==> src/rtl/serial_parity_pkg.sv <==
// Shared types and helpers for the serial parity arbiter.
//   state_t  : sequencer states (IDLE, SHIFT, REPORT)
//   rr_pick  : round-robin winner search over up to MAX_NREQ requesters
package serial_parity_pkg;

    typedef enum logic [1:0] {
        IDLE   = 2'd0,
        SHIFT  = 2'd1,
        REPORT = 2'd2
    } state_t;

    localparam int unsigned MAX_NREQ = 4;
    localparam int unsigned MAX_IDW  = 2;

    // Search starts one past the last grantee and wraps; first set bit wins.
    function automatic logic [MAX_IDW-1:0] rr_pick(
        input logic [MAX_NREQ-1:0] req,
        input logic [MAX_IDW-1:0]  last,
        input int unsigned         nreq
    );
        logic [MAX_IDW-1:0] win;
        logic [MAX_IDW-1:0] idx;
        logic               found;
        win   = '0;
        found = 1'b0;
        for (int unsigned k = 1; k <= MAX_NREQ; k++) begin
            idx = MAX_IDW'((32'(last) + k) % nreq);
            if (!found && (k <= nreq) && req[idx]) begin
                win   = idx;
                found = 1'b1;
            end
        end
        return win;
    endfunction

endpackage

==> src/rtl/parity_acc.sv <==
// Registered running XOR used as the shared parity datapath.
//   clk, reset : clock and asynchronous active-high reset
//   clr        : synchronous clear (start of a new word)
//   en         : fold bit_in into the running parity this cycle
//   bit_in     : serial data bit
//   parity     : running XOR of all bits folded since the last clear
module parity_acc (
    input  logic clk,
    input  logic reset,
    input  logic clr,
    input  logic en,
    input  logic bit_in,
    output logic parity
);

    always_ff @(posedge clk or posedge reset) begin
        if (reset) begin
            parity <= 1'b0;
        end else if (clr) begin
            parity <= 1'b0;
        end else if (en) begin
            parity <= parity ^ bit_in;
        end
    end

endmodule

==> src/rtl/serial_parity_arbiter.sv <==
// Round-robin arbiter in front of one serial even-parity checker.
// A winning requester's word is captured, shifted out LSB-first through
// the parity accumulator, and the verdict is reported with its ID.
//   clk, reset  : clock and asynchronous active-high reset
//   req         : per-requester request levels
//   data_in     : packed words, requester i at [i*WIDTH +: WIDTH]
//   gnt         : one-hot, one-cycle grant on capture
//   busy        : high whenever a transaction is in flight
//   serial_bit  : bit currently fed to the accumulator (0 outside SHIFT)
//   done        : one-cycle result strobe
//   result_id   : grantee ID, qualified by done
//   parity_err  : odd count of ones in the word, qualified by done
module serial_parity_arbiter
    import serial_parity_pkg::*;
#(
    parameter  int unsigned WIDTH = 8,
    parameter  int unsigned NREQ  = 2,
    localparam int unsigned IDW   = $clog2(NREQ)
) (
    input  logic                  clk,
    input  logic                  reset,
    input  logic [NREQ-1:0]       req,
    input  logic [NREQ*WIDTH-1:0] data_in,
    output logic [NREQ-1:0]       gnt,
    output logic                  busy,
    output logic                  serial_bit,
    output logic                  done,
    output logic [IDW-1:0]        result_id,
    output logic                  parity_err
);

    localparam int unsigned CW = $clog2(WIDTH + 1);

    state_t           state;
    logic [WIDTH-1:0] shreg;
    logic [CW-1:0]    cnt;
    logic [IDW-1:0]   cur_id;
    logic [IDW-1:0]   last_id;

    logic             any_req_c;
    logic [IDW-1:0]   win_c;
    logic [WIDTH-1:0] word_c;
    logic             acc_clr_c;
    logic             acc_en_c;
    logic             parity_c;

    // Winner selection and its data slice
    assign any_req_c = |req;
    assign win_c     = IDW'(rr_pick(MAX_NREQ'(req), MAX_IDW'(last_id), NREQ));
    assign word_c    = data_in[32'(win_c)*WIDTH +: WIDTH];

    // Accumulator control: clear on capture, fold one bit per SHIFT cycle
    assign acc_clr_c = (state == IDLE) && any_req_c;
    assign acc_en_c  = (state == SHIFT);

    parity_acc u_acc (
        .clk    (clk),
        .reset  (reset),
        .clr    (acc_clr_c),
        .en     (acc_en_c),
        .bit_in (shreg[0]),
        .parity (parity_c)
    );

    // Arbiter / sequencer with registered outputs
    always_ff @(posedge clk or posedge reset) begin
        if (reset) begin
            state      <= IDLE;
            shreg      <= '0;
            cnt        <= '0;
            cur_id     <= '0;
            last_id    <= IDW'(NREQ - 1);
            gnt        <= '0;
            busy       <= 1'b0;
            serial_bit <= 1'b0;
            done       <= 1'b0;
            result_id  <= '0;
            parity_err <= 1'b0;
        end else begin
            gnt        <= '0;
            done       <= 1'b0;
            result_id  <= '0;
            parity_err <= 1'b0;
            case (state)
                IDLE: begin
                    if (any_req_c) begin
                        shreg      <= word_c;
                        cnt        <= '0;
                        cur_id     <= win_c;
                        gnt        <= NREQ'(1'b1) << win_c;
                        busy       <= 1'b1;
                        serial_bit <= word_c[0];
                        state      <= SHIFT;
                    end
                end
                SHIFT: begin
                    shreg <= shreg >> 1;
                    cnt   <= cnt + CW'(1);
                    if (cnt == CW'(WIDTH - 1)) begin
                        // Last bit folds in this edge; report includes it
                        serial_bit <= 1'b0;
                        done       <= 1'b1;
                        result_id  <= cur_id;
                        parity_err <= parity_c ^ shreg[0];
                        state      <= REPORT;
                    end else begin
                        serial_bit <= shreg[1];
                    end
                end
                REPORT: begin
                    last_id <= cur_id;
                    busy    <= 1'b0;
                    state   <= IDLE;
                end
                default: begin
                    state <= IDLE;
                end
            endcase
        end
    end

endmodule

==> config.mk <==
export PLATFORM = ihp-sg13g2
export DESIGN_NAME = serial_parity_arbiter
export DESIGN_NICKNAME = d
export VERILOG_FILES = /design/src/rtl/serial_parity_pkg.sv /design/src/rtl/parity_acc.sv /design/src/rtl/serial_parity_arbiter.sv
export SDC_FILE = /design/constraint.sdc
export NUM_CORES = 1
export LEC_CHECK = 0
export BUFFER_PORTS_ARGS = -buffer_cell sg13g2_buf_2
export CAP_MARGIN = 20
export CORE_UTILIZATION = 53
export CTS_BUF_LIST = sg13g2_buf_16
export CTS_CLUSTER_DIAMETER = 50
export DETAILED_ROUTE_END_ITERATION = 10
export PLACE_DENSITY = 0.8
export SETUP_SLACK_MARGIN = 0.2
export SYNTH_ARGS = -nofsm -noshare
export SYNTH_HDL_FRONTEND = slang
export SYNTH_HIERARCHICAL = 1
export SYNTH_SLANG_ARGS = --single-unit
==> constraint.sdc <==
create_clock -name clk -period 1.2 [get_ports clk]
set_clock_uncertainty 0.2 [all_clocks]
set_input_delay 0.12 -clock clk [delete_from_list [all_inputs] [get_ports clk]]
set_output_delay 0.12 -clock clk [all_outputs]
set_load 0.01 [all_outputs]
# Word-level counts from Yosys, hierarchy flattened

Index checks and enable logic that the tools add are counted.

Logic and storage cells: 66
Register bits after elaboration: 24
Output and inout bits: 7
Bits of input ports: 20

Reduce and logical (&&, ||, !) cells: 12
Bitwise logic cells: 1
Add/sub/neg operators: 3
Equality and inequality tests: 5
Multiplexer cells: 29
$lt $le $gt $ge: 2
Shift operators: 2

Operator list:

| operator              | number |
|---|---|
| $mux W1               | 18 |
| $pmux W8 S2           | 1 |
| $shiftx A16 B5 Y8     | 1 |
| $mux W2               | 4 |
| $mux W8               | 1 |
| $pmux W4 S2           | 1 |
| $reduce_and A2 Y1     | 4 |
| $lt A1 B3 Y1 const B  | 2 |
| $reduce_bool A2 Y1    | 3 |
| $add A4 B1 Y4 const B | 1 |
| $eq A4 B3 Y1 const B  | 1 |
| $mux W4               | 1 |
| $pmux W1 S2           | 2 |
| $pmux W2 S2           | 1 |
| $add A1 B1 Y1 const B | 2 |
| $eq A2 B1 Y1 const B  | 1 |
| $eq A2 B2 Y1 const B  | 1 |
| $logic_and A1 B1 Y1   | 2 |
| $logic_not A2 Y1      | 1 |
| $ne A2 B1 Y1 const B  | 1 |
| $ne A2 B2 Y1 const B  | 1 |
| $reduce_or A2 Y1      | 1 |
| $shl A1 B1 Y2 const A | 1 |
| $logic_not A1 Y1      | 1 |
| $xor A1 B1 Y1         | 1 |

# Longest topological paths before layout

Gate-level depths: netlist of run 1.

Word-level depth: 10
Mapped depth: 7
Gate-level depth less buffers: 6

# Cells and area by module

Netlist of run 1, hierarchy kept.

Modules (own cells, without submodules):

| module                | instances | cells an instance | area each (um^2) | sequential area each (um^2) |
|---|---|---|---|---|
| serial_parity_arbiter | 1         | 104               | 1,942.9          | 1,126.7 |
| parity_acc            | 1         | 6                 | 99.8             | 49.0 |

# Least setup slack after synthesis of run 1

No wires, ideal clock.

Path type: reg2reg
Start: register state[0]
End: register u_acc.parity
Arrival time: 0.747 ns
Buffers on the path: 0
Stages on the path, launching flop included: 7
Slack: 0.132 ns
Clock period less this slack: 1.068 ns
Cells stage by stage: dfrbpq_1 -> nor3_2 -> nor2_2 -> nand2_2 -> inv_4 -> nor2_1 -> mux2_1

Longest elaborated chain between the ends: 3
Elaborated cells between the ends (all ways): 5
Classes of those cells: eq/ne (1); mux (1); reduce/logical (3)

RTL lines:

| item                                          | RTL line                     | text |
|---|---|---|
| start: declaration                            | serial_parity_arbiter.sv:34  | `state_t state;` |
| start signal: assignment                      | serial_parity_arbiter.sv:68  | `state <= IDLE;` |
| start signal: assignment                      | serial_parity_arbiter.sv:93  | `state <= SHIFT;` |
| start signal: assignment                      | serial_parity_arbiter.sv:105 | `state <= REPORT;` |
| $logic_not A2 Y1 (*)                          | serial_parity_arbiter.sv:53  | `assign acc_clr_c = (state == IDLE) && any_req_c;` |
| $logic_and A1 B1 Y1 (*)                       | serial_parity_arbiter.sv:53  |  |
| net acc_clr_c                                 | serial_parity_arbiter.sv:43  | `logic acc_clr_c;` |
| $mux W1 or $reduce_bool A2 Y1 (tied branches) | n/a                          |  |
| end signal: assignment                        | parity_acc.sv:22             | `parity <= parity ^ bit_in;` |
| end: declaration                              | parity_acc.sv:13             | `output logic parity` |

Mark *: on every way through the listed nets, which the timed path passes. The rest lies on a longest branch.
A chain may end at the register's enable or synchronous reset.

# Worst setup path after layout of run 1

Start: register state[0]
End: register shreg[5]

Longest elaborated chain between the ends: 3
Elaborated cells between the ends (all ways): 6
Classes of those cells: eq/ne (2); mux (1); reduce/logical (3)

RTL lines:

| item                                                         | RTL line                    | text |
|---|---|---|
| $eq A2 B1 Y1 or $logic_not A2 Y1 (tied branches)             | serial_parity_arbiter.sv:84 | `case (state)` |
| $reduce_bool A2 Y1 (no line) or $ne A2 B2 Y1 (tied branches) | n/a                         |  |
| $reduce_and A2 Y1 (no line)                                  | n/a                         |  |
| end signal: assignment                                       | serial_parity_arbiter.sv:87 | `shreg <= word_c;` |
| end signal: assignment                                       | serial_parity_arbiter.sv:97 | `shreg <= shreg >> 1;` |
| end: declaration                                             | serial_parity_arbiter.sv:35 | `logic [WIDTH-1:0] shreg;` |

Parallel ways exist; a longest one is shown, timed or not.

==> results.toml, run 1 <==
[logic_synthesis]
synthMuxAreaShare_pct = 1.78
syn_nets = 130
yosysTopAreaCellShare_pct = 57.6
synth-simple-area-share_pct = 19.9
ys_ff_latch = 24
syn_area_mm2 = 0.00204
ys_seq_area_share_pct = 57.6
synth_compound_area_share_pct = 14.2
ys.warnings.count = 4
synth_xor_area_share_pct = 2.13
synth_comb_area_leader = "simple AND/OR/NAND/NOR gates"
synth_area_per_cell_um2 = 18.6
ys_types = 25
yosys.area.top_type = "dfrbpq_1"
synthesis.instances = 110
synthTopCellsByArea = "dfrbpq_1, a22oi_1, nor2_1"

[finish]
multi_input_area_um2 = 811
fillers = 154
regArea_mm2 = 0.00118
final_cells = 171
nets = 190
drive_above_1_share_pct = 36.8
area_growth_pct = 37.7
antenna-diode-count = 0

[setup_path]
crit_family = "simple AND/OR/NAND/NOR gates"
r2r_setup_slack_ns = 0.12
startpoint_type = "register"
crit_required_ns = 1.00
crit_chain = "nor3_2 > buf_2 > or2_2 > a22oi_1 > o21ai_1"
worst-path-buf-inv = 1
end_kind = "register"
cp_slowest_stage_delay_ns = 0.19
arrival_ns = 0.88
crit_type = "reg -> reg"
slowest_stage = "dfrbpq_2"
cp_max_fo = 8

[sta]
fmax_mhz = 930
fin_crit_ns = 1.08
drv_fanout = 0
setup_viol = 0
holdWs_ns = 0.00367
worst_slack_ns = 0.124
worst_pin_slew_ns = 0.248
finalSetupTns_ns = 0
hold_viol = 0
finalCritPeriodShare_pct = 89.6
slew_headroom_pct = 90.1
slew_violations = 0
rsz0062_at_grt = "yes"

[floorplanning]
die_w_um = 97.1
die-area_mm2 = 0.00943
rows = 16
well_tap_count = 0
fp.dieH_um = 97.1
io_pins = 27
start_util_pct = 55.0
coreArea_mm2 = 0.00372

[placed_design]
gp_congestion = 0.553
dp_hpwl_mm = 2.95
io_buffers = 26
dp.cells = 145
dp_slack_ns = 0.0806

[clocking]
clkSlewWorstSetupHoldPaths_ns = 0.02
tritoncts = "built"
clockRootBuffer = "buf_16"
clock-sinks = 24
htree_levels = 2
clk_latency_ns = 0.13
cts_buffers = 5
cts_buffer_depth = 2

[power]
power_leakage_uw = 0.0823
comb_power_share_pct = 26.8
power_frac_seq_pct = 48.3
internal_power_uw = 2580
peakVddDrop_uv = 10200
p_sw_uw = 811
switching_share_pct = 23.9
p_clk_share_pct = 24.9
power_density_mw_per_mm2 = 1210

[job]
cap_violations = 0

[global_route]
antenna_found_initial = 0
track_usage_pct = 6.63
grt-ovfl-total = 0
grt_pass1_wl_mm = 6.58
grt_pass1_vias = 1030
grt_max_degree = 9

[route]
drt-wirelength-per-cell_um = 25.9
dr_total_vias = 1011
drtIter0Drc = 84
dr.pass1.iters = 4
wl_mm = 4.43
ant_nets = 0
viasPerCell = 5.91
route.detailed.drc = 0

[hold_path]
min_path_type = "in -> reg"

[run_status]
status = "completed"
## sequential cells by signal (all words and copies together) (netlist names)
signal	cells
shreg	8
cnt	4
gnt	2
state	2
busy	1
cur_id	1
done	1
last_id	1
parity_err	1
result_id	1
serial_bit	1
u_acc/parity	1
## cell usage after synthesis
library cell  number
a21o_1             4
a21oi_1            6
a221oi_1           3
a22oi_1            8
and2_1             6
and3_1             5
buf_2              2
buf_8              1
dfrbpq_1          24
inv_1              7
inv_4              1
mux2_1             2
nand2_1            5
nand2_2            3
nand2b_1           2
nand2b_2           1
nand4_1            1
nor2_1             9
nor2_2             1
nor2b_1            4
nor3_1             4
nor3_2             1
o21ai_1            6
or2_2              1
xnor2_1            3
## worst register-to-register path, stage by stage (launching register included)
cell and delay [ns]:
dfrbpq_2 0.19, nor3_2 0.14, buf_2 0.13, or2_2 0.14, a22oi_1 0.09, o21ai_1 0.06
## through the flow
stage / util (%) / power (µW) / area (µm²)
after floorplan: - / 2090 / 2050
after global placement: 62.7 / 2280 / 2330
after detailed placement: 62.7 / 2320 / 2330
after CTS: 72.9 / 3240 / 2710
after global routing: 75.7 / 3520 / 2810
final: 75.7 / 3390 / 2810
## area by class of cell
class,instances,share of cell area (%)
inverter,8,1.74
clock buffer,5,8.06
timing repair buffer,56,18.8
clock inverter,3,0.580
multi-input combinational,75,28.8
sequential,24,42.0
## layer usage
layer   vias to the layer above  track usage [%]  wire, µm
Metal1                      526                -         -
Metal2                      456             18.4      2510
Metal3                       29             9.10      1720
Metal4                        0            0.319       196
Metal5                        -                0         0
## cells in the final DEF (no fill, tap or decap)
cell type / instances
dfrbpq_1: 21
nand2b_1: 1
nor2_1: 6
nor2b_1: 4
xnor2_1: 3
nor3_2: 2
or2_2: 1
nand4_1: 1
dfrbpq_2: 3
a221oi_1: 3
a21o_1: 4
a22oi_1: 8
nand2_1: 2
nand2b_2: 2
inv_4: 1
nand2_2: 6
nor2_2: 4
buf_1: 16
dlygate4sd3_1: 1
buf_2: 36
o21ai_1: 6
inv_1: 10
mux2_1: 2
and3_1: 5
a21oi_1: 6
buf_16: 5
nor3_1: 3
and2_1: 6
buf_8: 3
## cell families (layout without fill, tap and decap cells)
logic type | count (synthesis) | in the layout
XOR/XNOR | 3 | 3
multiplexers | 2 | 2
AND/OR/NAND/NOR | 43 | 43
AO/OA/AOI/OAI | 27 | 27
flip-flops | 24 | 24
buffers and inverters | 11 | 72
## worst paths after layout
check / startpoint / to / depth (start not counted)
max: state[0] / shreg[5] / 5
min: data_in[3] / shreg[3] / 3
max reg2reg: state[0] / shreg[5] / 5
min reg2reg: last_id / last_id / 2
max in group asynchronous: reset / state[0] / 3
min in group asynchronous: reset / serial_bit / 2
## power groups by stage
stage / clock, µW / sequential [µW] / combinational, µW
after floorplan: 0 / 1610 / 474
after global placement: 0 / 1630 / 647
after detailed placement: 0 / 1640 / 672
after CTS: 851 / 1630 / 765
after global routing: 884 / 1660 / 980
final: 845 / 1640 / 909
## repair_timing
item / CTS / global route
resized for setup: 6 / 16
hold buffers: 1 / 0
setup endpoints to repair: 17 / 20
pin swaps: 6 / 13
setup buffers: 12 / 5
endpoints found under the hold margin: 1 / 0
(Power assumes the default switching activity.)
==> run 2, diff against run 1 <==
CORE_UTILIZATION = 50   (was 53)
CTS_BUF_LIST = sg13g2_buf_4 sg13g2_buf_8   (was sg13g2_buf_16)
PLACE_DENSITY = 0.79   (was 0.8)
clock period = 0.9 ns   (was 1.2 ns; I/O delays follow)
==> run 2 against run 1 <==
  * The run now ends with hold timing, setup timing unresolved
  * Sequential power rose by 30%
  * Routed wire length fell by 5.7%
  * Count of clock-buffer cells in the layout did not move
==> results.toml, run 2 (same netlist as run 1, synthesis figures left out) <==
[route]
drt-wirelength-per-cell_um = 24.0
dr.pass1.iters = 4
route.detailed.drc = 0
ant_nets = 0
viasPerCell = 5.87
wl_mm = 4.18
dr_total_vias = 1021
drtIter0Drc = 92

[sta]
fin_crit_ns = 1.05
slew_headroom_pct = 93.9
slew_violations = 0
fmax_mhz = 953
finalCritPeriodShare_pct = 117
drv_fanout = 0
worst_pin_slew_ns = 0.152
worst_slack_ns = -0.150
holdWs_ns = -0.0866
hold_viol = 13
rsz0062_at_grt = "yes"
setup_viol = 23

[setup_path]
crit_chain = "nand2b_2 > nand2_2 > buf_2 > nor3_2 > buf_1"
crit_type = "reg -> reg"
arrival_ns = 0.92
slowest_stage = "dfrbpq_1"
cp_max_fo = 6
startpoint_type = "register"
crit_required_ns = 0.77
cp_slowest_stage_delay_ns = 0.19
end_kind = "register"

[floorplanning]
die-area_mm2 = 0.00979
well_tap_count = 0
coreArea_mm2 = 0.00383
io_pins = 27
fp.dieH_um = 98.9
start_util_pct = 53.3
rows = 16
die_w_um = 98.9

[global_route]
grt_pass1_vias = 1027
grt-ovfl-total = 0
grt_max_degree = 9
antenna_found_initial = 0
grt_pass1_wl_mm = 6.69
track_usage_pct = 6.59

[finish]
top_register = "shreg"
area_growth_pct = 36.1
drive_above_1_share_pct = 42.5
final_cells = 174
top_regs = "shreg (8), cnt (4)"
final_cell_mix = "buf_2, dfrbpq_1, buf_1"
multi_input_area_um2 = 835
fillers = 175
largest_reg_flops = 8
antenna-diode-count = 0
nets = 195
design_area_mm2 = 0.00278
regArea_mm2 = 0.00118
final_common_cell = "buf_2"

[placed_design]
dpl_cell_area_mm2 = 0.00250
dp_hpwl_mm = 3.21
dp.cells = 159
gp_congestion = 0.537
io_buffers = 26
dp_slack_ns = -0.122

[clocking]
cts_buffers = 5
cts_buffer_depth = 2
clk_latency_ns = 0.19
htree_levels = 2
clkSlewWorstSetupHoldPaths_ns = 0.04
clockRootBuffer = "buf_4"
clock-sinks = 24
tritoncts = "built"

[power]
power_leakage_uw = 0.0872
power_density_mw_per_mm2 = 1400
peakVddDrop_uv = 11300
fin_total_pwr_uw = 3900

[job]
cap_violations = 0

[run_status]
status = "finished with violations"
violations = "hold timing, setup timing"

[hold_path]
min_path_type = "in -> reg"
[run 2: power by group]
group          internal [µW]  switching (µW)  total, µW
registers               2010             135       2140
clock network            208             217        425
logic                    719             618       1340
total                   2930             970       3900
[run 2: area by class of cell]
type,instances,share of cell area (%)
multi-input combinational,75,30.0
sequential,24,42.5
clock buffer,5,2.61
timing repair buffer,61,22.8
clock inverter,1,0.196
inverter,8,1.83
[run 2: worst max-delay path, delay by kind of cell, from the launching register on]
kind | cells | cell delay [ns]
AND/OR/NAND/NOR | 3 | 0.32
buffers and inverters | 2 | 0.22
flip-flops | 1 | 0.19
[run 2: routing by layer]
layer	track usage [%]	part of all wire (%)	routed length, µm	up-vias
Metal1	-	-	-	537
Metal5	0	0	0	-
Metal3	9.47	41	1730	27
Metal4	0	2.7	112	0
Metal2	18.0	56	2340	457
[run 2: per-stage QoR]
stage	utilization, %	TNS (ns)
final	72.6	-2.16
after global routing	72.6	-3.43
after CTS	71.1	-1.89
after detailed placement	65.2	-1.71
after global placement	65.2	-1.11
after floorplan	-	-1.08
[run 2: what timing repair did]
action,CTS,global route
pin swaps,5,5
hold endpoints to repair,14,11
setup endpoints to repair,31,31
setup buffers,5,3
gates resized for setup,20,5
[run 2: worst paths after layout]
check	start	to	slack [ns]	cells past startpoint
max	last_id	gnt[1]	-0.15	5
min	data_in[5]	shreg[5]	-0.09	3
max reg2reg	last_id	gnt[1]	-0.15	5
min reg2reg	shreg[7]	shreg[7]	0.10	2
max in group asynchronous	reset	u_acc/parity	0.22	3
min in group asynchronous	reset	gnt[1]	-0.01	2
==> run 3, diff against run 2 <==
--- a/config.mk
+++ b/config.mk
@@ -18,2 +18,3 @@
 export SYNTH_HIERARCHICAL = 1
 export SYNTH_SLANG_ARGS = --single-unit
+export TNS_END_PERCENT = 10
==> constraint.sdc (replaced) <==
create_clock -name clk -period 0.9 [get_ports clk]
set_clock_uncertainty 0.2 [all_clocks]
set_input_delay 0.09 -clock clk [delete_from_list [all_inputs] [get_ports clk]]
set_output_delay 0.09 -clock clk [all_outputs]
set_load 0.1 [all_outputs]
==> run 3 against run 2 <==
  * The run still ends with hold timing, setup timing unresolved
  * Clock power is 3% higher
  * Non-clock buffer count is 2 lower
  * Cell count is 0.57% lower
  * Global-route usage is 0.44 points lower
  * Final area is 5.7% higher
  * Flip-flop and latch count stayed put
  * Total power is 9.1% higher
  * Largest power group unchanged
==> results.toml, run 3 (same netlist as run 1, synthesis figures left out) <==
[sta]
slew_violations = 0
rsz0062_at_grt = "yes"
worst_slack_ns = -0.128
fin_crit_ns = 1.03
holdWs_ns = -0.104
finalSetupTns_ns = -1.70
worst_pin_slew_ns = 0.202
setup_viol = 22
finalCritPeriodShare_pct = 114
drv_fanout = 0
fmax_mhz = 972
slew_headroom_pct = 91.9
hold_viol = 10

[setup_path]
end_kind = "register"
slowest_stage = "dfrbpq_1"
crit_type = "reg -> reg"
r2r_start = "last_id"
cp_slowest_stage_delay_ns = 0.20
r2r_setup_slack_ns = -0.13
worstReg2RegEnd = "shreg[7]"
crit_chain = "nand2b_2 > buf_2 > buf_8 > and3_1 > a21oi_2 > o21ai_1"
worstSetupStartpoint = "last_id"
startpoint_type = "register"
crit_end = "shreg[7]"
cp_max_fo = 7
arrival_ns = 0.89
crit_required_ns = 0.76
reg2regPathDepth = 6

[finish]
fillers = 153
antenna-diode-count = 0
regArea_mm2 = 0.00119
final_common_cell = "buf_2"
top_regs = "shreg (8), cnt (4)"
multi_input_area_um2 = 836
largest_reg_flops = 8
final_cell_mix = "buf_2, dfrbpq_1, buf_1"
nets = 193
design_area_mm2 = 0.00294
area_growth_pct = 43.9
top_register = "shreg"
drive_above_1_share_pct = 42.8
final_cells = 173

[hold_path]
min_path_type = "in -> reg"

[floorplanning]
well_tap_count = 0
rows = 16
die_w_um = 98.9
io_pins = 27
coreArea_mm2 = 0.00383
start_util_pct = 53.3
fp.dieH_um = 98.9
die-area_mm2 = 0.00979

[placed_design]
gp_congestion = 0.551
io_buffers = 26
dpl_cell_area_mm2 = 0.00247
dp_hpwl_mm = 2.93
dp.cells = 158

[clocking]
clkSlewWorstSetupHoldPaths_ns = 0.04
clock-sinks = 24
clk_latency_ns = 0.19
tritoncts = "built"
cts_buffers = 5
clockRootBuffer = "buf_4"
ctsHoldBuffers = 1
cts_buffer_depth = 2
htree_levels = 2

[route]
dr_total_vias = 992
drtIter0Drc = 45
wl_mm = 3.99
drt-wirelength-per-cell_um = 23.1
viasPerCell = 5.73
ant_nets = 0
dr.pass1.iters = 4
route.detailed.drc = 0

[power]
fin_total_pwr_uw = 4260
p_clk_share_pct = 10.3
power_density_mw_per_mm2 = 1450
switching_share_pct = 28.3
comb_power_share_pct = 38.6
p_sw_uw = 1200
internal_power_uw = 3060
power_leakage_uw = 0.0834
power_frac_seq_pct = 51.1
peakVddDrop_uv = 9990

[global_route]
track_usage_pct = 6.15
grt_max_degree = 9
grt_pass1_vias = 1079
antenna_found_initial = 0
grt-ovfl-total = 0
grt_pass1_wl_mm = 6.34

[job]
cap_violations = 0

[run_status]
violations = "hold timing, setup timing"
status = "finished with violations"
==> run 3: cell types whose count changed in the layout (fill, tap and decap cells not counted), moves of 3 or more <==
cell,delta
dfrbpq_2,+3
a21oi_1,-3
dfrbpq_1,-3
buf_2,-6
nor2_1,+3
a21oi_2,+3
nor2_2,-3
buf_16,+4
==> run 3: power groups by stage <==
stage | Clock [µW] | Combinational, µW | Sequential, µW
5_1_grt | 489 | 1780 | 2210
4_1_cts | 440 | 1560 | 2170
3_3_place_gp | 0 | 1220 | 2140
3_5_place_dp | 0 | 1250 | 2150
6_report | 438 | 1650 | 2180
2_1_floorplan | 0 | 632 | 2380
==> run 3: area by class of cell <==
cell class | count | share of cell area (%)
clock buffer | 5 | 2.47
clock inverter | 2 | 0.370
inverter | 8 | 1.73
multi-input combinational | 75 | 28.5
sequential | 24 | 40.4
timing repair buffer | 59 | 26.5
==> run 3: critical path, delay by kind of cell, from the launching register on <==
family / cells / cell delay [ns]
simple gates: 2 / 0.23
flops: 1 / 0.20
buf+inv: 2 / 0.15
compound gates: 2 / 0.12
==> run 3: stage by stage <==
stage,utilization (%),hold slack (ns),setup WS [ns]
final,76.7,-0.104,-0.128
after global routing,76.7,-0.108,-0.182
after CTS,74.0,-0.107,-0.0991
after detailed placement,64.3,0.0860,-0.115
after global placement,64.3,0.0756,-0.0953
after floorplan,-,0.0213,-0.128
==> run 3: worst min path at each step <==
stage                from            to  cells after the start
2_1_floorplan       reset  u_acc/parity                      1
3_3_place_gp      last_id       last_id                      2
3_5_place_dp        reset  u_acc/parity                      2
4_1_cts        data_in[3]      shreg[3]                      3
5_1_grt        data_in[5]      shreg[5]                      3
6_report       data_in[3]      shreg[3]                      3
==> run 3: timing repair <==
item	in CTS	in global routing
setup endpoints to repair	31	31
hold endpoints to repair	11	9
setup buffers	4	3
gates resized for setup	30	11
pin swaps	11	4
==> run 3: routing by layer <==
metal	global-route usage, %	routed length [µm]
Metal4	0	78
Metal5	0	0
Metal3	9.70	1670
Metal2	15.7	2250
